## config.mk

```make
export PLATFORM = ihp-sg13g2
export DESIGN_NAME = dmem_arbiter_flat
export DESIGN_NICKNAME = d
export VERILOG_FILES = /design/src/rtl/dmem_arbiter_if.sv /design/src/rtl/dmem_arbiter.sv /design/src/flat_wrapper.sv
export SDC_FILE = /design/constraint.sdc
export NUM_CORES = 1
export LEC_CHECK = 0
export BUFFER_PORTS_ARGS = -buffer_cell sg13g2_buf_2
export CORE_ASPECT_RATIO = 0.7
export CORE_MARGIN = 25
export CORE_UTILIZATION = 50
export DETAILED_ROUTE_END_ITERATION = 16
export PLACE_DENSITY = 0.92
export SLEW_MARGIN = 20
export SYNTH_ARGS = -nofsm -noshare
export SYNTH_HDL_FRONTEND = slang
export SYNTH_SLANG_ARGS = --single-unit
export TNS_END_PERCENT = 5
```

## constraint.sdc

```tcl
create_clock -name CLK -period 8.1 [get_ports CLK]
set_clock_uncertainty 0.2 [all_clocks]
set_input_delay 0.81 -clock CLK [delete_from_list [all_inputs] [get_ports CLK]]
set_output_delay 0.81 -clock CLK [all_outputs]
set_load 0.005 [all_outputs]
```

## src/rtl/dmem_arbiter_if.sv

```systemverilog
// dmem_arbiter_if
// Bundles the three buses around the data-memory arbiter:
//   CPU_*  : CPU MEM-stage requester (request, command, response, stall)
//   DBG_*  : debug/readback requester (request, command, response)
//   MEM_*  : single-ported data memory (strobes, address, write/read data)
// Modports:
//   slave  : the arbiter (takes requests and memory read data, drives the rest)
//   master : the surroundings (requesters plus the memory model)
interface dmem_arbiter_if #(
  parameter int DATA_W = 32
);
  logic              CPU_REQ;
  logic              CPU_WE;
  logic [31:0]       CPU_ADDR;
  logic [DATA_W-1:0] CPU_WDATA;
  logic              CPU_ACK;
  logic              CPU_ERR;
  logic [DATA_W-1:0] CPU_RDATA;
  logic              CPU_STALL;

  logic              DBG_REQ;
  logic              DBG_WE;
  logic [31:0]       DBG_ADDR;
  logic [DATA_W-1:0] DBG_WDATA;
  logic              DBG_ACK;
  logic              DBG_ERR;
  logic [DATA_W-1:0] DBG_RDATA;

  logic              MEM_ENABLE;
  logic              MEM_READ;
  logic              MEM_WRITE;
  logic [31:0]       MEM_ADDR;
  logic [DATA_W-1:0] MEM_WDATA;
  logic [DATA_W-1:0] MEM_RDATA;

  modport slave (
    input  CPU_REQ, CPU_WE, CPU_ADDR, CPU_WDATA,
    output CPU_ACK, CPU_ERR, CPU_RDATA, CPU_STALL,
    input  DBG_REQ, DBG_WE, DBG_ADDR, DBG_WDATA,
    output DBG_ACK, DBG_ERR, DBG_RDATA,
    output MEM_ENABLE, MEM_READ, MEM_WRITE, MEM_ADDR, MEM_WDATA,
    input  MEM_RDATA
  );

  modport master (
    output CPU_REQ, CPU_WE, CPU_ADDR, CPU_WDATA,
    input  CPU_ACK, CPU_ERR, CPU_RDATA, CPU_STALL,
    output DBG_REQ, DBG_WE, DBG_ADDR, DBG_WDATA,
    input  DBG_ACK, DBG_ERR, DBG_RDATA,
    input  MEM_ENABLE, MEM_READ, MEM_WRITE, MEM_ADDR, MEM_WDATA,
    output MEM_RDATA
  );
endinterface

```

## src/rtl/dmem_arbiter.sv

```systemverilog
// dmem_arbiter
// Shares the single-ported data memory between the CPU MEM stage and the
// debug unit. CPU has priority; a starvation counter forces a debug grant
// after STARVE_LIMIT consecutive CPU grants made while debug was waiting.
// Each transaction runs IDLE -> ACCESS -> DONE; the owner gets a one-cycle
// ACK in DONE with registered read data and an out-of-range error flag.
// Ports:
//   CLK    : clock, all state changes on posedge
//   RESET  : asynchronous, active-high reset
//   bus    : dmem_arbiter_if.slave (CPU_*, DBG_*, MEM_* signal groups)
module dmem_arbiter #(
  parameter int ADDR_W       = 5,
  parameter int DATA_W       = 32,
  parameter int STARVE_LIMIT = 4
) (
  input  logic           CLK,
  input  logic           RESET,
  dmem_arbiter_if.slave  bus
);

  typedef enum logic [1:0] {IDLE, ACCESS, DONE} state_t;

  localparam logic [3:0] LIMIT = 4'(STARVE_LIMIT);

  state_t            state, state_next;
  logic              owner_dbg;
  logic              lat_we;
  logic [31:0]       lat_addr;
  logic [DATA_W-1:0] lat_wdata;
  logic [3:0]        starve_cnt;
  logic              err_q;
  logic [DATA_W-1:0] cpu_rdata_q, dbg_rdata_q;
  logic              grant_cpu, grant_dbg;
  logic              in_range;
  logic [DATA_W-1:0] capture_data;

  // Debug wins when alone, or when it has waited through STARVE_LIMIT CPU grants.
  always_comb begin
    grant_dbg = bus.DBG_REQ && (!bus.CPU_REQ || (starve_cnt == LIMIT));
    grant_cpu = bus.CPU_REQ && !grant_dbg;
  end

  // Upper address bits must be zero; an out-of-range access never reaches memory.
  assign in_range     = (lat_addr[31:ADDR_W] == '0);
  assign capture_data = (!lat_we && in_range) ? bus.MEM_RDATA : '0;

  always_ff @(posedge CLK or posedge RESET) begin
    if (RESET) state <= IDLE;
    else       state <= state_next;
  end

  // Strobes and ACKs decode from the state alone, so an asynchronous reset
  // drops them in the same instant and cuts a pending memory write.
  always_comb begin
    state_next     = state;
    bus.MEM_ENABLE = 1'b0;
    bus.MEM_READ   = 1'b0;
    bus.MEM_WRITE  = 1'b0;
    bus.MEM_ADDR   = '0;
    bus.MEM_WDATA  = '0;
    bus.CPU_ACK    = 1'b0;
    bus.CPU_ERR    = 1'b0;
    bus.DBG_ACK    = 1'b0;
    bus.DBG_ERR    = 1'b0;
    case (state)
      IDLE: begin
        if (grant_cpu || grant_dbg) state_next = ACCESS;
      end
      ACCESS: begin
        state_next = DONE;
        if (in_range) begin
          bus.MEM_ENABLE = 1'b1;
          bus.MEM_READ   = !lat_we;
          bus.MEM_WRITE  = lat_we;
          bus.MEM_ADDR   = {{(32-ADDR_W){1'b0}}, lat_addr[ADDR_W-1:0]};
          bus.MEM_WDATA  = lat_we ? lat_wdata : '0;
        end
      end
      DONE: begin
        state_next  = IDLE;
        bus.CPU_ACK = !owner_dbg;
        bus.CPU_ERR = !owner_dbg && err_q;
        bus.DBG_ACK = owner_dbg;
        bus.DBG_ERR = owner_dbg && err_q;
      end
      default: state_next = IDLE;
    endcase
  end

  // Command latch on grant, response capture at the edge that ends ACCESS.
  always_ff @(posedge CLK or posedge RESET) begin
    if (RESET) begin
      owner_dbg   <= 1'b0;
      lat_we      <= 1'b0;
      lat_addr    <= '0;
      lat_wdata   <= '0;
      err_q       <= 1'b0;
      cpu_rdata_q <= '0;
      dbg_rdata_q <= '0;
    end else begin
      if (state == IDLE && (grant_cpu || grant_dbg)) begin
        owner_dbg <= grant_dbg;
        lat_we    <= grant_dbg ? bus.DBG_WE    : bus.CPU_WE;
        lat_addr  <= grant_dbg ? bus.DBG_ADDR  : bus.CPU_ADDR;
        lat_wdata <= grant_dbg ? bus.DBG_WDATA : bus.CPU_WDATA;
      end
      if (state == ACCESS) begin
        err_q <= !in_range;
        if (owner_dbg) dbg_rdata_q <= capture_data;
        else           cpu_rdata_q <= capture_data;
      end
    end
  end

  // Starvation counter only moves in IDLE; a CPU grant without debug waiting
  // also falls into the clear branch.
  always_ff @(posedge CLK or posedge RESET) begin
    if (RESET) begin
      starve_cnt <= '0;
    end else if (state == IDLE) begin
      if (grant_dbg) begin
        starve_cnt <= '0;
      end else if (grant_cpu && bus.DBG_REQ) begin
        if (starve_cnt != LIMIT) starve_cnt <= starve_cnt + 4'd1;
      end else if (!bus.DBG_REQ) begin
        starve_cnt <= '0;
      end
    end
  end

  assign bus.CPU_RDATA = cpu_rdata_q;
  assign bus.DBG_RDATA = dbg_rdata_q;
  assign bus.CPU_STALL = bus.CPU_REQ & ~bus.CPU_ACK;

endmodule

```

## src/flat_wrapper.sv

```systemverilog
// flat-port wrapper written by rule: the top's interface ports become plain ports
module dmem_arbiter_flat 
#(
  parameter int ADDR_W       = 5,
  parameter int DATA_W       = 32,
  parameter int STARVE_LIMIT = 4
)
  (CLK, RESET, bus_CPU_REQ, bus_CPU_WE, bus_CPU_ADDR, bus_CPU_WDATA, bus_CPU_ACK, bus_CPU_ERR, bus_CPU_RDATA, bus_CPU_STALL, bus_DBG_REQ, bus_DBG_WE, bus_DBG_ADDR, bus_DBG_WDATA, bus_DBG_ACK, bus_DBG_ERR, bus_DBG_RDATA, bus_MEM_ENABLE, bus_MEM_READ, bus_MEM_WRITE, bus_MEM_ADDR, bus_MEM_WDATA, bus_MEM_RDATA);
  dmem_arbiter_if #(.DATA_W(DATA_W)) bus_i ();
  input  logic CLK;
  input  logic RESET;
  input wire logic [$bits(bus_i.CPU_REQ)-1:0] bus_CPU_REQ;
  input wire logic [$bits(bus_i.CPU_WE)-1:0] bus_CPU_WE;
  input wire logic [$bits(bus_i.CPU_ADDR)-1:0] bus_CPU_ADDR;
  input wire logic [$bits(bus_i.CPU_WDATA)-1:0] bus_CPU_WDATA;
  output wire logic [$bits(bus_i.CPU_ACK)-1:0] bus_CPU_ACK;
  output wire logic [$bits(bus_i.CPU_ERR)-1:0] bus_CPU_ERR;
  output wire logic [$bits(bus_i.CPU_RDATA)-1:0] bus_CPU_RDATA;
  output wire logic [$bits(bus_i.CPU_STALL)-1:0] bus_CPU_STALL;
  input wire logic [$bits(bus_i.DBG_REQ)-1:0] bus_DBG_REQ;
  input wire logic [$bits(bus_i.DBG_WE)-1:0] bus_DBG_WE;
  input wire logic [$bits(bus_i.DBG_ADDR)-1:0] bus_DBG_ADDR;
  input wire logic [$bits(bus_i.DBG_WDATA)-1:0] bus_DBG_WDATA;
  output wire logic [$bits(bus_i.DBG_ACK)-1:0] bus_DBG_ACK;
  output wire logic [$bits(bus_i.DBG_ERR)-1:0] bus_DBG_ERR;
  output wire logic [$bits(bus_i.DBG_RDATA)-1:0] bus_DBG_RDATA;
  output wire logic [$bits(bus_i.MEM_ENABLE)-1:0] bus_MEM_ENABLE;
  output wire logic [$bits(bus_i.MEM_READ)-1:0] bus_MEM_READ;
  output wire logic [$bits(bus_i.MEM_WRITE)-1:0] bus_MEM_WRITE;
  output wire logic [$bits(bus_i.MEM_ADDR)-1:0] bus_MEM_ADDR;
  output wire logic [$bits(bus_i.MEM_WDATA)-1:0] bus_MEM_WDATA;
  input wire logic [$bits(bus_i.MEM_RDATA)-1:0] bus_MEM_RDATA;
  assign bus_i.CPU_REQ = bus_CPU_REQ;
  assign bus_i.CPU_WE = bus_CPU_WE;
  assign bus_i.CPU_ADDR = bus_CPU_ADDR;
  assign bus_i.CPU_WDATA = bus_CPU_WDATA;
  assign bus_CPU_ACK = bus_i.CPU_ACK;
  assign bus_CPU_ERR = bus_i.CPU_ERR;
  assign bus_CPU_RDATA = bus_i.CPU_RDATA;
  assign bus_CPU_STALL = bus_i.CPU_STALL;
  assign bus_i.DBG_REQ = bus_DBG_REQ;
  assign bus_i.DBG_WE = bus_DBG_WE;
  assign bus_i.DBG_ADDR = bus_DBG_ADDR;
  assign bus_i.DBG_WDATA = bus_DBG_WDATA;
  assign bus_DBG_ACK = bus_i.DBG_ACK;
  assign bus_DBG_ERR = bus_i.DBG_ERR;
  assign bus_DBG_RDATA = bus_i.DBG_RDATA;
  assign bus_MEM_ENABLE = bus_i.MEM_ENABLE;
  assign bus_MEM_READ = bus_i.MEM_READ;
  assign bus_MEM_WRITE = bus_i.MEM_WRITE;
  assign bus_MEM_ADDR = bus_i.MEM_ADDR;
  assign bus_MEM_WDATA = bus_i.MEM_WDATA;
  assign bus_i.MEM_RDATA = bus_MEM_RDATA;
  dmem_arbiter #(.ADDR_W(ADDR_W), .DATA_W(DATA_W), .STARVE_LIMIT(STARVE_LIMIT)) u_core (.CLK(CLK), .RESET(RESET), .bus(bus_i));
endmodule
```

==> impl_results.md, run 1 <==
* Outcome: complete, but fails checks
* Violated checks: fanout limit
* Destination of the worst hold path: u_core.bus.CPU_RDATA[21]
* Min cycle time layout at 3.06 ns
* Detailed-placement wirelength estimate at 30200 um
* Port bufs at 274
* Total Wirelength at 37000 um
* WL Metal3 at 16000 um
* Via count of the routed design at 7178
* Worst Path Class, Setup: reg -> out
* Pwr Density at 155 nW/um^2
* # Post-CTS Setup Buffers at 0
* Leakage power at 638 nW
* Starting Density at 50.7%
* All-Layer GR Usage at 10.7%
* Maximum number of pins on one net before global-route repair at 17
* Max-slew violation count at 0
* Highest attainable clock frequency at 0.327 GHz
* Worst Setup Slack post-DPL at 5.41 ns
* Worst min-delay path category: reg -> reg
* Initial antenna violation count at 0
* Worst Setup Start Kind: register
* Area added between synthesis and finish at 33.4%
* Antenna cell count at 0
* Metal4 routed WL at 1090 um
* Site Rows at 35
* Cell area reported after detailed placement at 15500 um^2
* Worst Hold Launch: u_core.bus.CPU_RDATA[21]
* DRT antenna net count at 0
* Final number of hold-violating endpoints at 0
* Std-Cell Core Area at 25200 um^2
* Cell type contributing the most total cell area after synthesis: sg13g2_dfrbpq_1
* Final setup violation count at 0
* Final global-route overflow total at 0
* Endpoint kind of the worst setup timing path: primary output
* Max Buffers Root-to-Sink at 3
* Share of Yosys cell area claimed by the top area cell type at 52.5%
* Cell depth of the worst flop-to-flop path at 7
* GR Util Metal3 at 16.7%
* Maximum vdd ir drop at 4.12 mV
* Ys Warns at 1
* Reg2Reg Launch Point: u_core.lat_addr[21]
* Slew headroom at 81.9%
* Most used routing layer in global routing: Metal2
* Weighted congestion at the end of routability-driven global placement at 0.612
* Fin Setup TNS at 0 ns
* Commonest cells in the synthesized netlist: 137 x sg13g2_dfrbpq_1, 135 x sg13g2_nand2_1, 132 x sg13g2_o21ai_1
* Hold-fix buffer count after cts at 0
* Post-DR vias/cell at 5.86
* Internal reg-to-reg setup slack at 6.13 ns
* Final critical-path setup slack at 5.04 ns
* H-Tree Level Count at 5
* Netlist cell types at 24
* Worst reg2reg endpoint: u_core.bus.CPU_RDATA[5]
* Synth area leaders: sg13g2_dfrbpq_1 52%, sg13g2_o21ai_1 9.4%, sg13g2_nand2_1 7.7%
* Tap Count at 0
* Most repeated cell in the gate-level netlist after synthesis: sg13g2_dfrbpq_1
* Hold depth at 2
* Metal2 usage in global routing at 27.2%
* Length of routed wiring on Metal2 at 19800 um
* Total CTS buffers at 49
* Synthesized area at 12800 um^2
* Synthesized instance count at 852
* WL/cell at 30.2 um
* Clock tree from TritonCTS: done
* Global-route wire length before repair at 54300 um
* Floorplan die width at 241 um
* Arrival time at the worst endpoint at 2.05 ns
* Count of nets after finishing at 1384
* Tightest Pin Transition at 0.455 ns
* Metal4 usage at 0.178%
* Count of instances resized after the clock tree is built at 0
* DR DRC count at 0
* Buffer cell driving the clock tree root: sg13g2_buf_8
* Setup repair after global routing missed its margin: false
* Via count of the first global-routing pass at 7296
* Final standard cell area without fillers at 17100 um^2
* Iteration-0 DRC Markers at 430
* Share of the clock period used by the worst path after layout at 37.8%
* Part of the Yosys area used for sequential elements at 52.5%
* Number of register bits inferred by synthesis at 137
* Avg Cell Area, Syn at 15.0 um^2
* Clock slew at reported path FFs at 0.02 ns
* Ports at 302
* Final standard cell utilization of the core at 67.7%
* Number of sinks driven by the clock tree at 137
* Max capacitance violation total at 0
* Worst-Skew Late Latency at 0.37 ns
* Die Span Y at 184 um
* Required arrival time at the worst endpoint at 7.09 ns
* CP Max Fanout at 8
* Prevailing post-synth register cell: sg13g2_dfrbpq_1
* Ratio of cells with drive above 1 in the final layout at 26.9%
* Max-fanout violation count at 1
* Count of TritonRoute iterations in the first routing pass at 5
* DIE AREA at 44300 um^2
[layout make-up]
cell class,instances,area [um^2]
tie,27,196
multi-input combinational,543,4890
fill,1232,8150
clock inverter,9,49.0
clock buffer,49,1500
timing repair buffer,390,3330
sequential,137,6710
inverter,70,381
[critical path: stages (launching register included)]
cell             delay [ns]
sg13g2_dfrbpq_1        0.20
sg13g2_nor2b_1         0.26
sg13g2_nand4_1         0.24
sg13g2_nor4_2          0.41
sg13g2_buf_1           0.24
sg13g2_buf_1           0.15
sg13g2_and2_1          0.11
sg13g2_buf_2           0.08
[kinds of logic (layout without fill, tap and decap cells)]
| logic type | count (synthesis) | after routing | synth area share, % |
|---|---|---|---|
| AO/OA/AOI/OAI | 268 | 268 | 20.0 |
| buffers and inverters | 171 | 518 | 9.25 |
| flip-flops | 137 | 137 | 52.5 |
| AND/OR/NAND/NOR | 275 | 275 | 18.2 |
| other | 1 | 27 | 0.0567 |
[sequential cells by signal, indices dropped and copies added (netlist names)]
signal	count
u_core.bus.CPU_RDATA	32
u_core.bus.DBG_RDATA	32
u_core.lat_addr	32
u_core.lat_wdata	32
u_core.starve_cnt	4
u_core.state	2
u_core.err_q	1
u_core.lat_we	1
u_core.owner_dbg	1
[stage by stage]
step,instances,power [mW],hold WS (ns)
2_1_floorplan,878,1.59,0.0696
3_3_place_gp,1167,1.76,0.0699
3_5_place_dp,1167,1.80,0.0750
4_1_cts,1225,2.64,0.0819
5_1_grt,1225,2.76,0.0939
6_report,1225,2.65,0.0797
[layout by cell type, fill, tap and decap left out]
master / Yosys / layout
sg13g2_a21o_1: 3 / 3
sg13g2_a21oi_1: 68 / 68
sg13g2_a22oi_1: 65 / 65
sg13g2_and2_1: 107 / 107
sg13g2_buf_1: 90 / 116
sg13g2_buf_16: 0 / 16
sg13g2_buf_2: 7 / 274
sg13g2_buf_8: 3 / 33
sg13g2_dfrbpq_1: 137 / 137
sg13g2_inv_1: 70 / 79
sg13g2_nand2_1: 135 / 135
sg13g2_nand2b_1: 1 / 1
sg13g2_nand3_1: 3 / 3
sg13g2_nand4_1: 4 / 4
sg13g2_nor2_1: 5 / 5
sg13g2_nor2b_1: 5 / 5
sg13g2_nor3_1: 4 / 4
sg13g2_nor3_2: 1 / 1
sg13g2_nor4_1: 3 / 3
sg13g2_nor4_2: 5 / 5
sg13g2_o21ai_1: 132 / 132
sg13g2_or2_1: 1 / 1
sg13g2_or3_2: 1 / 1
sg13g2_tielo: 1 / 27
[worst max-delay path by stage]
stage	to	slack, ns	cells after the start	start
after global routing	bus_MEM_WDATA[26]	4.80	7	u_core.state[0]
after detailed placement	bus_MEM_WDATA[23]	5.41	7	u_core.state[0]
final	bus_MEM_WDATA[23]	5.04	7	u_core.state[0]
after CTS	bus_MEM_WDATA[23]	5.01	7	u_core.state[0]
after floorplan	u_core.bus.CPU_RDATA[0]	4.54	1	RESET
after global placement	bus_MEM_WDATA[17]	5.52	7	u_core.state[0]
[power breakdown]
group | switching (mW) | internal [mW]
Combinational | 0.315 | 0.193
Sequential | 0.0845 | 1.22
Clock | 0.246 | 0.588
[metal layers]
metal	part of all wire, %	up-vias
Metal2	54	3344
Metal5	0.030	-
Metal1	-	3638
Metal3	43	194
Metal4	2.9	2
Note: power is estimated with default switching activity, not from simulation.
==> run 2: changes to the inputs <==
--- a/config.mk
+++ b/config.mk
@@ -5,6 +5,7 @@
 export SDC_FILE = /design/constraint.sdc
 export NUM_CORES = 1
 export LEC_CHECK = 0
+export ABC_AREA = 1
 export BUFFER_PORTS_ARGS = -buffer_cell sg13g2_buf_2
 export CORE_ASPECT_RATIO = 0.7
 export CORE_MARGIN = 25
==> constraint.sdc (replaced) <==
create_clock -name CLK -period 3.1 [get_ports CLK]
set_clock_uncertainty 0.2 [all_clocks]
set_input_delay 0.31 -clock CLK [delete_from_list [all_inputs] [get_ports CLK]]
set_output_delay 0.31 -clock CLK [all_outputs]
set_load 0.005 [all_outputs]
==> run 2 against run 1 <==
Effect of this change: global-route usage is 2.8 points higher; non-clock buffer count is 155 higher; largest cell class unchanged; sequential cell count did not move; highest routed layer unchanged; final area is 13% higher; clock-buffer cell count unchanged; combinational power rose to 4.3 times the previous value; sequential power rose to 2.7 times the previous value; register-to-register slack worse by 5.4 ns; critical endpoint is now bus_MEM_WDATA[12]; power grew to 3.0 times the previous value; final cell count up 8.9%; wire length is 24% higher; synthesized area shrank 2.8%; the run still ends with fanout limit unresolved.
==> impl_results.md, run 2 <==
* Outcome: complete, but fails checks
* Violated checks: fanout limit
* Worst-Skew Late Latency at 0.37 ns
* All-Layer GR Usage at 13.5%
* Ys Warns at 1
* Buffer cell driving the clock tree root: sg13g2_buf_8
* Required arrival time at the worst endpoint at 2.59 ns
* Ports at 302
* Min cycle time layout at 2.48 ns
* Weighted congestion at the end of routability-driven global placement at 0.585
* Fin Setup TNS at 0 ns
* Part of the Yosys area used for sequential elements at 54.0%
* Post-DR vias/cell at 6.46
* Switch share at 24.9%
* # Post-CTS Setup Buffers at 0
* Internal portion of total power at 5.91 mW
* WL/cell at 34.2 um
* Pwr Density at 409 nW/um^2
* Leading cell type in the layout, fill and taps excluded: sg13g2_buf_2
* Max Buffers Root-to-Sink at 3
* Number of sinks driven by the clock tree at 137
* Worst Setup Start Kind: register
* Initial antenna violation count at 0
* Synth area leaders: sg13g2_dfrbpq_1 54%, sg13g2_a21oi_1 9.7%, sg13g2_nand2_1 8.2%
* Setup repair after global routing missed its margin: false
* Highest attainable clock frequency at 0.403 GHz
* Most repeated cell in the gate-level netlist after synthesis: sg13g2_nand2_1
* Die Span Y at 182 um
* Detailed-placement wirelength estimate at 29000 um
* CP Max Fanout at 8
* Port bufs at 274
* Max-fanout violation count at 1
* Final global-route overflow total at 0
* Maximum vdd ir drop at 13.7 mV
* Number of register bits inferred by synthesis at 137
* Share of Yosys cell area claimed by the top area cell type at 54.0%
* Cell area reported after detailed placement at 15100 um^2
* Total Wirelength at 45700 um
* Share of the clock period used by the worst path after layout at 80.1%
* Antenna cell count at 0
* Length of routed wiring on Metal2 at 24000 um
* DR DRC count at 0
* WL Metal3 at 16600 um
* Synthesized instance count at 799
* Std-Cell Core Area at 24100 um^2
* Count of TritonRoute iterations in the first routing pass at 5
* Slew headroom at 82.7%
* H-Tree Level Count at 5
* Netlist cell types at 22
* Commonest cells in the synthesized netlist: 141 x sg13g2_nand2_1, 137 x sg13g2_dfrbpq_1, 133 x sg13g2_a21oi_1
* Layout fillers at 838
* Floorplan die width at 238 um
* Tightest Pin Transition at 0.434 ns
* Avg Cell Area, Syn at 15.6 um^2
* Total CTS buffers at 49
* Starting Density at 51.5%
* DRT antenna net count at 0
* Endpoint kind of the worst setup timing path: primary output
* Count of nets after finishing at 1493
* Synthesized area at 12400 um^2
* Ratio of cells with drive above 1 in the final layout at 27.0%
* Area added between synthesis and finish at 54.7%
* Relative contribution of sequential cells to total power at 44.1%
* Highest-count cells in the layout ignoring fill and taps: 274 x sg13g2_buf_2, 156 x sg13g2_dlygate4sd3_1, 141 x sg13g2_nand2_1, 137 x sg13g2_dfrbpq_1, 133 x sg13g2_a21oi_1
* Metal4 routed WL at 5050 um
* Prevailing post-synth register cell: sg13g2_dfrbpq_1
* Portion of total power attributed to the clock network at 28.0%
* Global-route wire length before repair at 66800 um
* Worst Path Class, Setup: reg -> out
* Portion of total power attributed to combinational logic at 27.9%
* Site Rows at 34
* Tap Count at 0
* Via count of the routed design at 8611
* Switching power at 1.96 mW
* Max-slew violation count at 0
* Maximum number of pins on one net before global-route repair at 17
* Final standard cell area without fillers at 19200 um^2
* Iteration-0 DRC Markers at 888
* Final number of hold-violating endpoints at 0
* Max capacitance violation total at 0
* Leakage power at 516 nW
* Final setup violation count at 0
* Worst min-delay path category: in -> reg
* Via count of the first global-routing pass at 8299
* Arrival time at the worst endpoint at 1.97 ns
* DIE AREA at 43400 um^2
* Cell type contributing the most total cell area after synthesis: sg13g2_dfrbpq_1
* Clock slew at reported path FFs at 0.03 ns
* Clock tree from TritonCTS: done
==> run 2: cell types whose count changed after synthesis, sizes merged, moves of 9 or more <==
cell	before	now
o21ai	132	5
and2	107	3
nor2	5	90
nand3	3	69
a21oi	68	133
a22oi	65	0
nand4	4	64
inv	70	18
nor2b	5	38
nand2	135	144
==> run 2: repair_timing <==
action                    CTS  global route
hold endpoints to repair  129             2
hold buffers              154             2
gates resized for setup     0             0
==> run 2: worst max-delay path, stage by stage (launching register included) <==
cell             delay [ns]
sg13g2_dfrbpq_1        0.18
sg13g2_nor2_1          0.10
sg13g2_nand2_1         0.08
sg13g2_nor2_1          0.09
sg13g2_nand2_1         0.10
sg13g2_nor2_2          0.09
sg13g2_nand2_2         0.15
sg13g2_inv_4           0.06
sg13g2_nand2_2         0.15
sg13g2_buf_1           0.20
sg13g2_buf_1           0.23
sg13g2_nor2b_2         0.09
sg13g2_buf_2           0.10
==> run 2: cell families after synthesis <==
family                 count (synthesis)  share of synthesized area (%)
buffers and inverters                112                           7.31
AND/OR/NAND/NOR                      410                           28.5
flip-flops                           137                           54.0
other                                  1                         0.0584
AO/OA/AOI/OAI                        138                           10.1
XOR/XNOR                               1                          0.117
==> run 2: worst paths after layout <==
| check | start | end | slack, ns | cells past startpoint |
|---|---|---|---|---|
| setup / recovery | u_core.lat_addr[15] | bus_MEM_WDATA[12] | 0.62 | 12 |
| hold / removal | bus_CPU_ADDR[27] | u_core.lat_addr[27] | 0.01 | 3 |
| setup reg to reg | u_core.starve_cnt[0] | u_core.lat_wdata[11] | 0.70 | 11 |
| hold reg to reg | u_core.bus.DBG_RDATA[14] | u_core.bus.DBG_RDATA[14] | 0.09 | 2 |
| max in group asynchronous | RESET | u_core.lat_addr[0] | 1.78 | 5 |
| min in group asynchronous | RESET | u_core.bus.DBG_RDATA[15] | 0.13 | 2 |
==> run 2: layer usage <==
metal / GRT usage [%] / part of all wire (%)
Metal3: 17.3 / 36
Metal2: 37.2 / 52
Metal5: 0 / 0.16
Metal4: 2.11 / 11
==> run 2: final cells by class <==
cell class	instances	area, um^2	share of cell area [%]
flip-flops and latches	137	6710	34.9
tie cells	27	196	1.02
multi-input cells	549	4800	25.0
clock buffers	49	1500	7.82
inverters	18	105	0.547
clock inverters	9	49.0	0.255
repair buffers	545	5870	30.5
==> run 2: metrics by stage <==
| stage | utilization [%] | power, mW | std cells | setup WS, ns | hold WS [ns] |
|---|---|---|---|---|---|
| 5_1_grt | 79.8 | 8.17 | 1334 | 0.458 | 0.00473 |
| 3_3_place_gp | 62.8 | 4.78 | 1120 | 1.13 | 0.0817 |
| 6_report | 79.8 | 7.87 | 1334 | 0.616 | 0.0149 |
| 2_1_floorplan | - | 4.31 | 825 | 0.0430 | 0.0716 |
| 4_1_cts | 79.6 | 7.64 | 1332 | 0.704 | 0.00391 |
| 3_5_place_dp | 62.8 | 4.86 | 1120 | 1.10 | 0.0846 |
==> run 2: power groups by stage <==
stage	clock network, mW	registers (mW)	logic, mW
floorplan	0	3.40	0.917
global placement	0	3.43	1.35
detailed placement	0	3.44	1.42
CTS	2.18	3.43	2.02
global route	2.30	3.50	2.37
finish	2.20	3.47	2.20
==> run 3: changes to the inputs <==
--- a/config.mk
+++ b/config.mk
@@ -9,9 +9,9 @@
 export BUFFER_PORTS_ARGS = -buffer_cell sg13g2_buf_2
 export CORE_ASPECT_RATIO = 0.7
 export CORE_MARGIN = 25
-export CORE_UTILIZATION = 50
+export CORE_UTILIZATION = 45
 export DETAILED_ROUTE_END_ITERATION = 16
-export PLACE_DENSITY = 0.92
+export PLACE_DENSITY = 0.88
 export SLEW_MARGIN = 20
 export SYNTH_ARGS = -nofsm -noshare
 export SYNTH_HDL_FRONTEND = slang
==> constraint.sdc (replaced) <==
create_clock -name CLK -period 2.15 [get_ports CLK]
set_clock_uncertainty 0.2 [all_clocks]
set_input_delay 0.215 -clock CLK [delete_from_list [all_inputs] [get_ports CLK]]
set_output_delay 0.215 -clock CLK [all_outputs]
set_load 0.005 [all_outputs]
==> run 3 against run 2 <==
Effect of this change: the flow still finishes with violations (fanout limit); sequential share of layout area is 0.64 points lower; register-to-register slack worse by 0.59 ns; worst hold slack better by 0.011 ns; critical path depth is 3 lower; core utilization is 6.9 points lower; via count is 3.6% lower; wire length is 4.2% lower; non-clock buffer count is 26 higher; global-route usage is 1.6 points lower; first-iteration DRC count is 13% lower; critical endpoint is now u_core.lat_addr[28]; largest cell class unchanged; largest power group unchanged; highest routed layer is now Metal4.
==> impl_results.md, run 3 (synthesized netlist as in run 2, its figures left out) <==
* Outcome: complete, but fails checks
* Violated checks: fanout limit
* Clock slew at reported path FFs at 0.03 ns
* Final setup violation count at 0
* Area used by multi-input combinational logic at 4810 um^2
* Total CTS buffers at 49
* Required arrival time at the worst endpoint at 2.19 ns
* Worst Path Class, Setup: in -> reg
* Cell Count, Final, Fillers Out at 1360
* Count of TritonRoute iterations in the first routing pass at 5
* Initial antenna violation count at 0
* Highest attainable clock frequency at 0.473 GHz
* Setup repair after global routing missed its margin: true
* Number of placed instances with taps included at 1134
* WL/cell at 32.2 um
* Fin Setup TNS at 0 ns
* Worst setup startpoint: bus_DBG_REQ
* DRT antenna net count at 0
* Min cycle time layout at 2.12 ns
* Arrival time at the worst endpoint at 2.16 ns
* Max-slew violation count at 0
* Tightest Pin Transition at 0.265 ns
* DR DRC count at 0
* Post-DR vias/cell at 6.10
* Floorplan die width at 249 um
* Maximum number of pins on one net before global-route repair at 17
* Ports at 302
* Share of the clock period used by the worst path after layout at 98.4%
* Std-Cell Core Area at 26900 um^2
* Starting Density at 46.2%
* Worst-Skew Late Latency at 0.36 ns
* Final number of hold-violating endpoints at 0
* Reg2Reg Launch Point: u_core.lat_addr[6]
* Max-fanout violation count at 1
* Endpoint kind of the worst setup timing path: register
* Antenna cell count at 0
* Leading cell type in the layout, fill and taps excluded: sg13g2_buf_2
* Clock tree from TritonCTS: done
* Tap Count at 0
* Weighted congestion at the end of routability-driven global placement at 0.580
* Number of sinks driven by the clock tree at 137
* Maximum vdd ir drop at 29.2 mV
* Leakage power at 661 nW
* Final global-route overflow total at 0
* Area added between synthesis and finish at 57.6%
* Site Rows at 36
* CP Max Fanout at 8
* DIE AREA at 47000 um^2
* Max capacitance violation total at 0
* Worst Setup Start Kind: primary input
* All-Layer GR Usage at 12.0%
* Cell depth of the worst flop-to-flop path at 12
* Via count of the first global-routing pass at 8246
* Total Wirelength at 43800 um
* Sequential standard cell area at 6710 um^2
* Layout fillers at 1082
* H-Tree Level Count at 5
* Pwr Density at 582 nW/um^2
* Highest-count cells in the layout ignoring fill and taps: 284 x sg13g2_buf_2, 165 x sg13g2_dlygate4sd3_1, 140 x sg13g2_nand2_1, 137 x sg13g2_dfrbpq_1, 133 x sg13g2_a21oi_1
* Global-route wire length before repair at 63700 um
* Via count of the routed design at 8302
* Iteration-0 DRC Markers at 772
* Max Buffers Root-to-Sink at 3
* Slew headroom at 89.4%
* Worst min-delay path category: in -> async
* Die Span Y at 189 um
* Detailed-placement wirelength estimate at 29700 um
* Count of nets after finishing at 1519
* Ratio of cells with drive above 1 in the final layout at 27.7%
* Internal reg-to-reg setup slack at 0.11 ns
* Worst reg2reg endpoint: u_core.bus.DBG_RDATA[14]
* Buffer cell driving the clock tree root: sg13g2_buf_8
* Port bufs at 274
-- run 3: cell count changes in the layout (fill, tap and decap cells not counted), moves of 2 or more --
cell                  delta
sg13g2_buf_2            +10
sg13g2_dlygate4sd3_1     +9
sg13g2_buf_8             +3
sg13g2_buf_1             +2
sg13g2_buf_4             +2
-- run 3: through the flow --
stage               utilization (%)  worst slack [ns]  instance area [um^2]  hold slack (ns)  power, mW
floorplan                         -             0.331                 12600           0.0716       6.20
global placement               56.8             0.370                 15300           0.0824       6.96
detailed placement             56.8             0.244                 15300           0.0832       7.04
CTS                            72.6            0.0271                 19500           0.0236       11.2
global route                   72.8           -0.0342                 19600           0.0271       11.8
finish                         72.8            0.0344                 19600           0.0254       11.4
-- run 3: cell type report --
class | count | area share (%)
inverter | 18 | 0.546
timing repair buffer | 571 | 31.7
sequential | 137 | 34.3
clock inverter | 9 | 0.250
clock buffer | 49 | 7.68
tie | 27 | 1.00
multi-input combinational | 549 | 24.5
-- run 3: where the power goes --
part           total, mW  internal, mW  switching [mW]
combinational       3.24          1.79            1.45
sequential          4.98          4.64           0.341
clock               3.17          2.21           0.959
-- run 3: how the worst max path moves through the flow --
stage | endpoint | slack (ns)
global route | bus_MEM_WDATA[5] | -0.03
global placement | u_core.bus.CPU_RDATA[17] | 0.37
CTS | bus_MEM_WDATA[6] | 0.03
finish | u_core.lat_addr[28] | 0.03
detailed placement | u_core.bus.CPU_RDATA[15] | 0.24
floorplan | u_core.bus.CPU_RDATA[0] | 0.33
-- run 3: timing repair --
| action | 4_1_cts | 5_1_grt |
|---|---|---|
| hold buffers | 165 | 0 |
| endpoints found under the setup margin | 29 | 52 |
| endpoints found under the hold margin | 130 | 0 |
| pin swaps | 1 | 1 |
| resized for setup | 2 | 11 |
| setup buffers | 1 | 2 |
-- run 3: per-layer routing --
metal	routed length, um	vias to the layer above	GRT usage (%)
Metal3	16600	479	16.3
Metal5	0	-	0
Metal2	23700	3928	32.2
Metal1	-	3895	-
Metal4	3490	0	1.25
-- run 3: critical path, stage by stage --
cell and delay, ns:
sg13g2_dlygate4sd3_1 0.37, sg13g2_buf_2 0.14, sg13g2_o21ai_1 0.24, sg13g2_inv_2 0.16
sg13g2_buf_1 0.19, sg13g2_buf_1 0.20, sg13g2_nor2_1 0.15, sg13g2_a21oi_1 0.08
sg13g2_dlygate4sd3_1 0.40
